$ cat config.mk
export PLATFORM = asap7
export DESIGN_NAME = lcd_bus_master
export DESIGN_NICKNAME = d
export VERILOG_FILES = /design/src/rtl/lcd_bus_master.sv
export SDC_FILE = /design/constraint.sdc
export NUM_CORES = 1
export LEC_CHECK = 0
export ABC_AREA = 1
export BUFFER_PORTS_ARGS = -buffer_cell BUFx4_ASAP7_75t_R
export CAP_MARGIN = 20
export CELL_PAD_IN_SITES_DETAIL_PLACEMENT = 1
export CELL_PAD_IN_SITES_GLOBAL_PLACEMENT = 1
export CORE_MARGIN = 1
export CORE_UTILIZATION = 40
export CORNER = WC
export CTS_BUF_LIST = BUFx16f_ASAP7_75t_R
export DETAILED_ROUTE_END_ITERATION = 6
export PLACE_DENSITY_LB_ADDON = 0.2
export SYNTH_ARGS = -nofsm -noshare
export SYNTH_HDL_FRONTEND = slang
export SYNTH_SLANG_ARGS = --single-unit
export TNS_END_PERCENT = 10
$ cat constraint.sdc
# times in ps, capacitances in fF
create_clock -name clk -period 653 [get_ports clk]
set_input_delay 130.6 -clock clk [delete_from_list [all_inputs] [get_ports clk]]
set_output_delay 130.6 -clock clk [all_outputs]
set_load 2 [all_outputs]
$ cat src/rtl/lcd_bus_master.sv
// lcd_bus_master: turns byte write requests into nCS/nWR/nRD/RS/DB bus cycles
// for the LCD timing controller. It can optionally poll the HD44780 busy flag
// (RS=0 read, DB7) before each write, and it gives up after POLL_LIMIT busy reads.
// Every bus output is a flop decoded from the next state, so strobes never glitch.
module lcd_bus_master #(
  parameter int WR_HOLD    = 20,
  parameter int RD_HOLD    = 8,
  parameter int RD_SAMPLE  = 4,
  parameter int GAP        = 4,
  parameter int POLL_LIMIT = 1023
) (
  input  logic       clk,
  input  logic       nRst,
  input  logic       req_valid,
  output logic       req_ready,
  input  logic       req_rs,
  input  logic [7:0] req_data,
  input  logic       poll_en,
  output logic       done,
  output logic       busy_to,
  output logic [7:0] last_status,
  output logic       nCS,
  output logic       nWR,
  output logic       nRD,
  output logic       RS,
  output logic [7:0] DB_out,
  output logic       DB_oe,
  input  logic [7:0] DB_in
);

  localparam int CNT_W = $clog2(WR_HOLD + RD_HOLD + GAP + 1);
  localparam int PC_W  = $clog2(POLL_LIMIT + 1);

  typedef enum logic [2:0] {
    IDLE,
    RD_STB,
    RD_GAP,
    SETUP,
    WR_STB,
    HOLD,
    WR_GAP
  } state_t;

  state_t           state;
  state_t           nextState;
  logic [CNT_W-1:0] cnt;
  logic [CNT_W-1:0] cntNext;
  logic [PC_W-1:0]  pollCnt;
  logic [PC_W-1:0]  pollNext;
  logic             rsLat;
  logic [7:0]       dataLat;

  logic             accept;
  logic             drive;
  logic             rsSel;
  logic [7:0]       dataSel;
  logic [7:0]       statusNext;
  logic             abortNext;
  logic             doneNext;
  logic             busyToNext;
  logic             pollExhausted;

  // Next-state, counter, poll count and the next values of the registered outputs
  always_comb begin
    accept        = req_valid & req_ready;
    nextState     = state;
    cntNext       = cnt + CNT_W'(1);
    pollNext      = pollCnt;
    statusNext    = last_status;
    pollExhausted = (int'(pollCnt) + 1) >= POLL_LIMIT;

    case (state)
      IDLE: begin
        if (accept) begin
          pollNext  = '0;
          nextState = poll_en ? RD_STB : SETUP;
        end
      end
      RD_STB: begin
        if (cnt == CNT_W'(RD_SAMPLE)) begin
          statusNext = DB_in;
        end
        if (cnt == CNT_W'(RD_HOLD - 1)) begin
          nextState = RD_GAP;
        end
      end
      RD_GAP: begin
        if (cnt == CNT_W'(GAP - 1)) begin
          if (!last_status[7]) begin
            nextState = SETUP;
          end else if (!pollExhausted) begin
            pollNext  = pollCnt + PC_W'(1);
            nextState = RD_STB;
          end else begin
            nextState = IDLE;
          end
        end
      end
      SETUP: begin
        nextState = WR_STB;
      end
      WR_STB: begin
        if (cnt == CNT_W'(WR_HOLD - 1)) begin
          nextState = HOLD;
        end
      end
      HOLD: begin
        nextState = WR_GAP;
      end
      WR_GAP: begin
        if (cnt == CNT_W'(GAP - 1)) begin
          nextState = IDLE;
        end
      end
      default: begin
        nextState = IDLE;
      end
    endcase

    if (nextState != state) begin
      cntNext = '0;
    end

    // done and the timeout flag land in the last gap cycle, not after it
    abortNext = (nextState == RD_GAP) && (cntNext == CNT_W'(GAP - 1)) &&
                statusNext[7] && pollExhausted;
    doneNext  = abortNext ||
                ((nextState == WR_GAP) && (cntNext == CNT_W'(GAP - 1)));

    busyToNext = busy_to;
    if (accept) begin
      busyToNext = 1'b0;
    end else if (abortNext) begin
      busyToNext = 1'b1;
    end

    // The accept edge loads SETUP, so the request fields bypass the latches then
    rsSel   = (state == IDLE) ? req_rs   : rsLat;
    dataSel = (state == IDLE) ? req_data : dataLat;
    drive   = (nextState == SETUP) || (nextState == WR_STB) || (nextState == HOLD);
  end

  // State, cycle counter, poll counter and request latches
  always_ff @(posedge clk or negedge nRst) begin
    if (!nRst) begin
      state   <= IDLE;
      cnt     <= '0;
      pollCnt <= '0;
      rsLat   <= 1'b0;
      dataLat <= 8'h00;
    end else begin
      state   <= nextState;
      cnt     <= cntNext;
      pollCnt <= pollNext;
      if (accept) begin
        rsLat   <= req_rs;
        dataLat <= req_data;
      end
    end
  end

  // Registered bus and status outputs decoded from the next state
  always_ff @(posedge clk or negedge nRst) begin
    if (!nRst) begin
      nCS         <= 1'b1;
      nWR         <= 1'b1;
      nRD         <= 1'b1;
      RS          <= 1'b0;
      DB_oe       <= 1'b0;
      DB_out      <= 8'h00;
      req_ready   <= 1'b0;
      done        <= 1'b0;
      busy_to     <= 1'b0;
      last_status <= 8'h00;
    end else begin
      nCS         <= !((nextState == RD_STB) || (nextState == WR_STB));
      nWR         <= !(nextState == WR_STB);
      nRD         <= !(nextState == RD_STB);
      RS          <= drive & rsSel;
      DB_oe       <= drive;
      if (drive) begin
        DB_out <= dataSel;
      end
      req_ready   <= (nextState == IDLE);
      done        <= doneNext;
      busy_to     <= busyToNext;
      last_status <= statusNext;
    end
  end

endmodule
* Yosys cells after proc, flatten, opt, wreduce, memory -nomap -nowiden
Index checks and enable logic that the tools add are counted.
** Word-level totals
- Flip-flop bits (word level) :: 52
- Input port bits :: 21
- Output and inout port bits :: 24
- Word-level logic and storage cells :: 82
** Cells by class
- Add/subtract/negate cells :: 3
- Order comparisons :: 1
- Equal/unequal tests :: 22
- Multiplexer cells :: 21
- Bitwise gates (word level) :: 2
- Reduce and logical (&&, ||, !) cells :: 17
** Operators with widths (count)
- $mux 10 :: 4
- $mux 8 :: 3
- $pmux 3 s7 :: 1
- $pmux 10 s2 :: 1
- $eq 3x3->1 const B :: 6
- $mux 3 :: 5
- $eq 3x2->1 const B :: 4
- $eq 6x2->1 const B :: 2
- $eq 6x3->1 const B :: 2
- $add 10x1->11 const B :: 1
- $ge 11x10->1 const B :: 1
- $add 10x1->10 const B :: 1
- $ne 2x2->1 const B :: 4
- $add 6x1->6 const B :: 1
- $eq 3x1->1 const B :: 2
- $eq 6x5->1 const B :: 1
- $logic_not 3->1 :: 2
- $mux 6 :: 1
- $reduce_and 5->1 :: 1
- $logic_and 1x1->1 :: 4
- $logic_or 1x1->1 :: 4
- $mux 1 :: 4
- $mux 2 :: 2
- $reduce_bool 2->1 :: 2
- 4 further kinds :: 7

* Logic depth before layout (Yosys ltp)
Gate-level depths: netlist of the first run.
- Depth in word-level cells :: 14
- Depth in mapped cells :: 13
- Gate-level depth less buffers :: 12

* Worst setup path after synthesis of the first run
OpenSTA, ideal clock, no wires.
- Path kind :: reg-to-reg
- Start :: reg pollCnt[1]
- End :: reg DB_out[0]
- Setup time :: 36.4 ps
- Data arrival time :: 491.7 ps
- Data required time :: 616.6 ps
- Slack :: 124.9 ps
- Stages on the path, launching flop included :: 13
- Path buffers :: 1
- Period minus slack after synthesis :: 528.1 ps
- Cell sequence :: DFFASRHQNx1 -> NOR2x2 -> AND2x4 -> NAND2x2 -> NOR2x2 -> AND2x4 -> AOI21x1 -> OAI21x1 -> NAND3x2 -> NAND2x2 -> AND2x4 -> BUFx12f -> OAI21x1
** On the way
- Cells in the longest elaborated chain, start to end :: 9
- Elaborated cells between the ends (all ways) :: 11
- Those cells by class :: 1 x add/sub; 1 x order compare; 3 x eq/ne; 4 x mux; 2 x reduce/logical
** RTL lines
- start, declared :: RTL line 48 : logic [PC_W-1:0] pollCnt;
- start signal, assigned :: RTL line 154 : pollCnt <= pollNext;
- $add 10x1->11 * :: RTL line 70 : pollExhausted = (int'(pollCnt) + 1) >= POLL_LIMIT;
- $ge 11x10->1 * :: RTL line 70
- $mux 1 * :: RTL line 91 : end else if (!pollExhausted) begin
- $mux 2 * :: RTL line 89 : if (!last_status[7]) begin
- $mux 3 * :: RTL line 88 : if (cnt == CNT_W'(GAP - 1)) begin
- $pmux 3 s7 * :: RTL line 72 : case (state)
- named net nextState[0] :: RTL line 45 : state_t nextState;
- $eq 3x2->1 or $eq 3x3->1 (tied branches) :: RTL line 140 : drive = (nextState == SETUP) || (nextState == WR_STB) || (nextState == HOLD);
- $logic_or 1x1->1 :: RTL line 140
- $logic_or 1x1->1 * :: RTL line 140
- end signal, assigned :: RTL line 182 : DB_out <= dataSel;
- end, declared :: RTL line 26 : output logic [7:0] DB_out,
Mark *: on every way through the listed nets, which the timed path passes. The rest lies on a longest branch.
A chain may end at the register's enable or synchronous reset.

* Worst setup path in the final report of the first run
- Start :: reg pollCnt[4]
- End :: reg pollCnt[2]
** On the way
- Cells in the longest elaborated chain, start to end :: 4
** RTL lines (RTL line)
- $add 10x1->11 :: 70
- $ge 11x10->1 :: 70
- $ne 2x2->1 (no source line)
- $reduce_and 5->1 (no source line)
No other way between the ends.

==> run metrics, run 1 <==
status=complete, no violations; sequential share of the synthesized area=46.51%; Slew @ Worst Pin=198.7 ps; Final Skew=4.414 ps; maximum clock frequency=1707 MHz; die area=151.1 µm²; R2R Setup Slk=about 67 ps; endpoints failing hold=0; Post CTS Setup Buffer Count=0; area grow syn2layout=23.29%; average cell area after synthesis=0.1413 µm²; M2 wire length=about 310 µm; worst-path fanout max=9; fin. max-slew vios=0; DR WL/cell=between 1.5 and 2 µm; vertical die dimension=around 12 µm; core region area=just over 100 µm²; H-tree levels=2; Pre-Repair DR Iteration Count=3; DR DRC count=0; CTS Root Cell=BUFx16f; R2R depth=10; Hold Crit Class=flip-flop to flip-flop; CTS tree=done; Largest delay share family, worst path=simple AND/OR/NAND/NOR gates; number of global-route vias before repair=about 2.7k; Setup Slack @ Placement=55.77 ps; Cell Count, Final, Fillers Out=469; worst-path cell chain=NOR3x1, NAND2x2, AND4x1, AOI21x1, INVx1, AO21x1, INVx1, AND2x2, NAND2x1, AND3x1; relative slew slack=37.90%; Final WS setup=67.07 ps; CP endpoint kind=flip-flop; Arr. time, crit path=613 ps; Clk Latency, worst-skew pair=58 ps; antenna violation net count after detailed routing=0; Nets=415; grt ovf=0; WL M4=60 µm; total of max-cap violations=0; Area contributors post-synth=DFFASRHQNx1 (47%), INVx1 (5.4%), NAND2x1 (5.2%), NAND3x1 (4.9%), AND3x1 (4.7%); post-DP HPWL=589.2 µm; ANT cells=0; DIE WIDTH=12.29 µm; Crit path top cell by count=INVx1; RSZ-0062 raised after global routing=false; via count=about 2.7k; WP buf/inv=2; I/O pins=45; Num CTS Buffers=5; gr usage total=6.589%; Max IR drop VDD=2.877 mV; Post-Route WL=about 760 µm; Max stage delay cell, worst path=DFFASRHQNx1; first-pass GRT wire length=1.288 mm; leading area contributor after synthesis=DFFASRHQNx1; Post-Synthesis Cells=300; Slowest Stage Delay on Critical Path=127 ps; clk sink count=52; power per cell area=between 6000 and 7000 nW/µm²; Worst path depth=10; post_cts resized=0; leak pwr=530.8 nW; Startpoint Class=flip-flop; Final TNS setup=0 ps; CP Class=flip-flop to flip-flop; GPL Wtd Cong=0.5304; share of cells above drive strength 1=24.30%; largest net degree at the start of global routing=53; Port Buffer Count=44; Fillers=714; flop and latch count out of synthesis=52; Yosys warning total=1; fin crit period=585.9 ps; hold_buf cts=0; Synth Flop Type=DFFASRHQNx1; CP Data Required Time=680 ps; Site Rows=37; hold path cells=1; Vias/cell=roughly 5.8; crit share post-route=89.73%; Max Root-Sink Buffers=2; CTS clock-pin slew for the worst setup and hold paths=17 ps; endpoints failing setup=0; placed cell count=461; cell area after synthesis=42.38 µm²; M3 WL=360 µm; Starting DRT DRC Count=a little under 80; initial core utilization=41.35%; top-area cell type share of the netlist area=46.51%; Synth cell types=28; Post-synth ARST share=100.0%
==> kinds of logic (layout without fill, tap and decap cells) <==
kind of cell / count (synthesis) / count (layout) / share of synthesized area (%)
AOI/OAI and AO/OA: 61 / 61 / 15.10
xor gates and xnor gates: 4 / 4 / 1.514
buffers and inverters: 65 / 109 / 8.153
DFF: 52 / 52 / 46.51
other: 1 / 52 / 0.1032
and+or+nand+nor: 117 / 117 / 28.62
==> worst paths after layout <==
check / start / to
min in group asynchronous: nRst / last_status[4]$_DFFE_PN0P_
worst min-delay path: pollCnt[3]$_DFFE_PN0P_ / pollCnt[3]$_DFFE_PN0P_
worst max-delay path: pollCnt[4]$_DFFE_PN0P_ / pollCnt[2]$_DFFE_PN0P_
max in group asynchronous: nRst / nCS$_DFF_PN1_
worst min register to register: pollCnt[3]$_DFFE_PN0P_ / pollCnt[3]$_DFFE_PN0P_
worst max register to register: pollCnt[4]$_DFFE_PN0P_ / pollCnt[2]$_DFFE_PN0P_
==> worst register-to-register path, stage delays in order, from the launching register on <==
cell	delay (ps)
DFFASRHQNx1	127
NOR3x1	55
NAND2x2	43
AND4x1	57
AOI21x1	23
INVx1	22
AO21x1	68
INVx1	50
AND2x2	47
NAND2x1	24
AND3x1	40
==> per-layer routing <==
layer	vias up	part of all wire, %	global-route usage [%]
M1	1085	-	-
M5	0	3.6	2.281
M4	24	7.9	2.606
M3	101	48	12.69
M7	-	0	0
M2	1509	41	14.85
M6	0	0	0
==> Yosys cell counts (2+ instances only) <==
library cell	number
AND2x2	15
AND2x4	3
AND3x1	23
AND4x1	2
AO21x1	23
AO22x1	5
AOI21x1	6
BUFx2	7
BUFx3	2
DFFASRHQNx1	52
INVx1	52
INVx2	2
NAND2x1	25
NAND2x2	2
NAND3x1	13
NOR2x1	23
NOR2x2	3
NOR3x1	3
OA21x2	12
OAI21x1	14
OR3x1	3
XOR2x2	4
==> final cells by class <==
class	count	area [µm²]	area share, %
clock buffer	5	1.604	3.069
clock inverter	3	0.2333	0.4464
inverter	54	2.391	4.576
multi-input combinational	182	19.17	36.69
sequential	52	19.71	37.72
tap	74	2.158	4.129
tie	52	2.274	4.353
timing repair buffer	47	4.709	9.012
==> registers in the layout, summed over array words and instances (netlist names) <==
signal,cells
req_ready,1
state,3
rsLat,1
RS,1
nRD,1
nWR,1
pollCnt,10
DB_out,8
last_status,8
busy_to,1
cnt,6
dataLat,8
DB_oe,1
done,1
nCS,1
==> through the flow <==
step / hold WS [ps] / utilization [%] / cell area, µm² / power, W
after global routing: 89.50 / 50.98 / 52.25 / 0.0003591
after CTS: 87.39 / 50.98 / 52.25 / 0.0003472
after floorplan: 81.60 / - / 44.61 / 0.0002450
final: 87.66 / 50.98 / 52.25 / 0.0003439
after global placement: 86.34 / 49.19 / 50.42 / 0.0002738
after detailed placement: 87.23 / 49.19 / 50.42 / 0.0002752
==> cell usage in the layout, fill, tap and decap left out, types with 3 or more instances in the layout <==
cell,count
XOR2x2,4
NOR2x1,23
OR3x1,3
AO21x1,23
BUFx4,44
AO22x1,5
NAND2x1,25
AND3x1,23
BUFx2,3
INVx1,53
OA21x2,12
AND2x2,15
NAND3x1,13
AND2x4,3
OAI21x1,14
NOR3x1,3
DFFASRHQNx1,52
BUFx16f,5
AOI21x1,6
NOR2x2,3
TIEHIx1,52
==> power breakdown <==
group | leakage (nW) | total [W] | internal, W | switching (W)
clock | 38.9 | 0.0000710 | 0.0000430 | 0.0000279
sequential | 110 | 0.000110 | 0.0000952 | 0.0000150
combinational | 382 | 0.000163 | 0.0000722 | 0.0000901
total | 531 | 0.000344 | 0.000210 | 0.000133
No activity file was read; power rests on OpenSTA's default activity.
==> inputs of run 2 (changes only) <==
- CORE_UTILIZATION: 40 -> 30
==> run 2 against run 1 <==
Net effect:
- flip-flop and latch count did not move
- clock power fell by 1%
- non-clock buffer count rose by 1
- global-route usage fell by 1.1 points
- count of clock-buffer cells in the layout did not move
- critical endpoint unchanged
- power barely moved
- largest cell class unchanged
- critical path depth did not move
==> run metrics, run 2 (synthesis gave the netlist of run 1 again) <==
Slowest Stage Delay on Critical Path=about 130 ps; CTS clock-pin slew for the worst setup and hold paths=17 ps; worst-path cell chain=NOR3x1, NAND2x2, AND4x1, AOI21x1, INVx1, AO21x1, INVx1, AND2x2, NAND2x1, AND3x1; clk sink count=52; Num CTS Buffers=5; vertical die dimension=13.89 µm; post_cts resized=0; crit share post-route=87.86%; Hold Crit Class=flip-flop to flip-flop; Startpoint Class=flip-flop; DR DRC count=0; Starting DRT DRC Count=98; share of cells above drive strength 1=24.75%; hold_buf cts=0; leak pwr=531.4 nW; Fillers=844; via count=2748; fin crit period=573.7 ps; first-pass GRT wire length=1.334 mm; endpoints failing hold=0; worst-path fanout max=9; R2R depth=10; min-delay src=pollCnt[3]$_DFFE_PN0P_; post-DP HPWL=around 600 µm; power per cell area=6532 nW/µm²; Nets=416; Arr. time, crit path=602 ps; Max Root-Sink Buffers=2; endpoints failing setup=0; most frequent cells in the layout=DFFASRHQNx1 (52), TIEHIx1 (52), INVx1 (52), BUFx4 (44), NAND2x1 (25); Crit path top cell by count=INVx1; R2R Setup Slk=around 80 ps; Max IR drop VDD=1.577 mV; H-tree levels=2; Post-Route WL=about 800 µm; largest reg by FF count=pollCnt; antenna violation net count after detailed routing=0; GPL Wtd Cong=0.5153; ANT cells=0; Pre-Repair DR Iteration Count=3; Largest delay share family, worst path=simple AND/OR/NAND/NOR gates; initial core utilization=30.87%; grt ovf=0; CP Data Required Time=between 600 and 700 ps; CTS tree=done; Max stage delay cell, worst path=DFFASRHQNx1; area grow syn2layout=24.18%; Port Buffer Count=44; core region area=137.3 µm²; total of max-cap violations=0; Reg area=19.71 µm²; CP Class=flip-flop to flip-flop; Vias/cell=5.701; die area=192.8 µm²; max FFs per register=10; relative slew slack=~37%; crit path from=pollCnt[4]$_DFFE_PN0P_; largest net degree at the start of global routing=53; fin util=38.33%; area of the multi-input gates=19.17 µm²; FF-to-FF End=pollCnt[2]$_DFFE_PN0P_; RSZ-0062 raised after global routing=false; fin. max-slew vios=0; Final TNS setup=0 ps; CTS Root Cell=BUFx16f; maximum clock frequency=1743 MHz; Site Rows=43; number of global-route vias before repair=2749; Worst path depth=10; I/O pins=45; Slew @ Worst Pin=200.6 ps; CP endpoint kind=flip-flop; Post CTS Setup Buffer Count=0; status=complete, no violations; WP buf/inv=2; DIE WIDTH=13.89 µm; gr usage total=5.498%; worst flop-to-flop path startpoint=pollCnt[4]$_DFFE_PN0P_; end of the worst hold path=pollCnt[3]$_DFFE_PN0P_; Final Skew=3.209 ps; hold path cells=1; Clk Latency, worst-skew pair=57 ps; DR WL/cell=1.666 µm
run 2: cell count changes in the layout (fill, tap and decap cells not counted):
cell	previous run	this run
INVx1	53	52
INVx3	0	1
INVx2	2	4
BUFx2	3	4
INVx5	1	0
INVx4	1	0
run 2: cell type report:
cell class                 instances  share of cell area (%)
clock buffer                       5                   3.047
clock inverter                     3                  0.3601
inverter                          54                   4.543
multi-input combinational        182                   36.43
sequential                        52                   37.45
tap                               86                   4.765
tie                               52                   4.321
timing repair buffer              48                   9.086
run 2: power by group:
group | switching (W) | internal (W) | total (W)
sequential | 0.0000148 | 0.0000952 | 0.000110
combinational | 0.0000908 | 0.0000722 | 0.000163
clock | 0.0000278 | 0.0000424 | 0.0000703
run 2: metrics by stage:
step | area [µm²] | cells | hold slack [ps] | worst slack, ps | total power, W
after detailed placement | 50.84 | 474 | 86.52 | 76.95 | 0.0002761
after CTS | 52.63 | 482 | 86.54 | 76.03 | 0.0003480
after global routing | 52.63 | 482 | 89.59 | 46.87 | 0.0003599
after floorplan | 44.61 | 351 | 81.60 | 124.9 | 0.0002450
final | 52.63 | 482 | 85.57 | 79.27 | 0.0003438
after global placement | 50.84 | 474 | 85.14 | 90.50 | 0.0002750
run 2: how the worst max path moves through the flow:
stage,slack [ps],end
floorplan,125,DB_out[0]$_DFFE_PN0P_
global placement,91,pollCnt[2]$_DFFE_PN0P_
detailed placement,77,pollCnt[2]$_DFFE_PN0P_
CTS,76,pollCnt[2]$_DFFE_PN0P_
global route,47,pollCnt[2]$_DFFE_PN0P_
finish,79,pollCnt[2]$_DFFE_PN0P_
run 2: routing by layer:
metal  wire length, µm  track usage, %  vias to the layer above  share of wire [%]
M3                 375           10.18                       95                 47
M5                  26           1.991                        0                3.2
M4                  63           2.503                       24                7.8
M1                   -               -                     1087                  -
M2                 338           12.46                     1542                 42
M6                   0               0                        0                  0
M7                   0               0                        -                  0
==> inputs of run 3 (changes only) <==
- ABC_AREA: 1 -> not set
- CORE_MARGIN: 1 -> not set
==> run 3 against run 2 <==
Net effect:
- non-clock buffer count down 2
- die area is 4.9% lower
- clock skew rose by 0.84 ps
- global-route usage shrank 0.11 points
- via count decreased by 2.4%
- first-iteration DRC count fell by 19%
- utilization is 0.28 points lower
- synthesized area decreased by 5.7%
- cell count is 7.1% lower
- power rose by 6.8%
- largest cell class unchanged
- largest power group unchanged
==> run metrics, run 3 <==
Internal Dissipation=0.0002296 W; Sw Share=a little under two fifths; Slew @ Worst Pin=194.8 ps; clk sink count=52; fin crit period=561.4 ps; Flop pwr share=35.0%; Yosys warning total=1; grt ovf=0; core region area=130.4 µm²; Final TNS setup=0 ps; Area contributors post-synth=DFFASRHQNx1 (49%), AO21x1 (5.7%), NOR2x1 (5.0%), AND3x1 (4.4%), INVx1 (3.5%); CP endpoint kind=flip-flop; H-tree levels=2; Final Skew=4.045 ps; area grow syn2layout=24.23%; total of max-cap violations=0; DR DRC count=0; DIE WIDTH=13.54 µm; Nets=384; CTS Root Cell=BUFx16f; CP Data Required Time=679 ps; crit share post-route=85.97%; first-pass GRT wire length=1.264 mm; post-synthesis simple-gate area fraction=24.56%; Hold Crit Class=flip-flop to flip-flop; average cell area after synthesis=between 0.1 and 0.15 µm²; Pre-Repair DR Iteration Count=3; Max Root-Sink Buffers=2; antenna violation net count after detailed routing=0; DR WL/cell=1.737 µm; flop and latch count out of synthesis=52; top-area cell type share of the netlist area=49.34%; Synth cell types=34; Starting DRT DRC Count=between 70 and 80; gr usage total=about 5.4%; Compound-Gate Fraction of Synth Area=17.04%; Post-synth ARST share=100.0%; Site Rows=42; sw power=0.0001372 W; endpoints failing setup=0; Arr. time, crit path=around 590 ps; maximum clock frequency=1781 MHz; Synth Flop Type=DFFASRHQNx1; CTS clock-pin slew for the worst setup and hold paths=17 ps; Post-Synthesis Cells=between 200 and 300; Clk pwr share=18.8%; worst-path fanout max=11; sequential share of the synthesized area=between 40% and 50%; leak pwr=496.7 nW; cell area after synthesis=39.95 µm²; hold_buf cts=0; fin. max-slew vios=0; most frequent cell after synthesis=DFFASRHQNx1; die area=183.3 µm²; I/O pins=45; number of global-route vias before repair=2587; Num CTS Buffers=5; Max IR drop VDD=~1.9 mV; Comb power frac=46.2%; share of cells above drive strength 1=25.82%; initial core utilization=~30%; GPL Wtd Cong=between 0.5 and 0.6; Clk Latency, worst-skew pair=around 57 ps; endpoints failing hold=0; RSZ-0062 raised after global routing=false; Fillers=776; hold slack=89.06 ps; CTS tree=done; Port Buffer Count=44; relative slew slack=a little under 40%; Commonest cells post-synth=DFFASRHQNx1 (52), INVx1 (32), AO21x1 (26); Post-Route WL=~800 µm; via count=2681; power per cell area=7400 nW/µm²; Post CTS Setup Buffer Count=0; XOR/XNOR Fraction of Synth Area=1.606%; largest net degree at the start of global routing=53; max FFs per register=10; most frequent cells in the layout=DFFASRHQNx1 (52), TIEHIx1 (52), BUFx4 (44), INVx1 (32), AO21x1 (26); largest family of logic cells by synthesized area=simple AND/OR/NAND/NOR gates; vertical die dimension=13.54 µm; Reg area=a little under 20 µm²; area of the multi-input gates=17.26 µm²; status=complete, no violations; CP Class=flip-flop to flip-flop; fraction of the mapped netlist area in adder cells=0%; post_cts resized=0; Startpoint Class=flip-flop; post-DP HPWL=579 µm; ANT cells=0; largest reg by FF count=pollCnt; Vias/cell=around 6; leading area contributor after synthesis=DFFASRHQNx1
## run 3: cell count changes after synthesis, moves of 4 or more
| cell | change |
|---|---|
| OR3x1 | +12 |
| INVx1 | -20 |
| AO22x1 | -4 |
| OR2x2 | +6 |
| NAND2x1 | -13 |
| OAI21x1 | -6 |
| AOI21x1 | +4 |
| AND2x2 | -7 |
| OR4x1 | +7 |
| BUFx6f | +4 |
| NAND3x1 | -13 |
## run 3: worst paths after layout
path	startpoint	endpoint	slack, ps	depth (start not counted)
min in group asynchronous	nRst	dataLat[5]$_DFFE_PN0P_	114	1
max	state[1]$_DFF_PN0_	pollCnt[4]$_DFFE_PN0P_	92	6
max reg2reg	state[1]$_DFF_PN0_	pollCnt[4]$_DFFE_PN0P_	92	6
min	pollCnt[9]$_DFFE_PN0P_	pollCnt[9]$_DFFE_PN0P_	89	1
min reg2reg	pollCnt[9]$_DFFE_PN0P_	pollCnt[9]$_DFFE_PN0P_	89	1
max in group asynchronous	nRst	nRD$_DFF_PN1_	449	1
## run 3: worst max-delay path, stage by stage, from the launching register on
cell	delay (ps)
DFFASRHQNx1	154
INVx2	51
AND3x1	55
AO222x2	98
OR5x1	88
XOR2x2	55
AND2x2	27
## run 3: kinds of logic (layout without fill, tap and decap cells)
| kind of cell | Yosys count | in the layout |
|---|---|---|
| xor+xnor | 4 | 4 |
| buf+inv | 49 | 88 |
| simple gates | 104 | 104 |
| flops | 52 | 52 |
| compound gates | 64 | 64 |
| other cells | 1 | 52 |
## run 3: stage by stage
stage                     cells  worst slack (ps)  area (µm²)  util, %  total power [W]
final                       448             91.64       49.63    38.05        0.0003673
after global routing        448             72.67       49.63    38.05        0.0003832
after CTS                   448             89.72       49.63    38.05        0.0003713
after detailed placement    440             92.64       47.85    36.69        0.0003011
after global placement      440             105.8       47.85    36.69        0.0002998
after floorplan             325             128.4       42.18        -        0.0002646
## run 3: power groups by stage
stage / registers, W / clock network (W) / logic [W]
after floorplan: 0.000120 / 0 / 0.000145
after global placement: 0.000130 / 0 / 0.000170
after detailed placement: 0.000130 / 0 / 0.000171
after CTS: 0.000129 / 0.0000705 / 0.000172
after global routing: 0.000131 / 0.0000726 / 0.000180
final: 0.000128 / 0.0000691 / 0.000170
## run 3: final cells by class
type / instances / area share, %
sequential: 52 / 39.72
multi-input combinational: 172 / 34.78
timing repair buffer: 46 / 9.342
tap: 84 / 4.935
tie: 52 / 4.583
clock buffer: 5 / 3.231
inverter: 34 / 3.055
clock inverter: 3 / 0.3525
## run 3: layer usage
| metal | share of wire [%] | GRT usage, % | wire (µm) | vias to the layer above |
|---|---|---|---|---|
| M1 | - | - | - | 1046 |
| M2 | 43 | 12.52 | 333 | 1502 |
| M3 | 48 | 10.59 | 370 | 119 |
| M4 | 8.2 | 2.296 | 64 | 14 |
| M5 | 1.3 | 0.9695 | 10 | 0 |
| M6 | 0 | 0 | 0 | 0 |
| M7 | 0 | 0 | 0 | - |
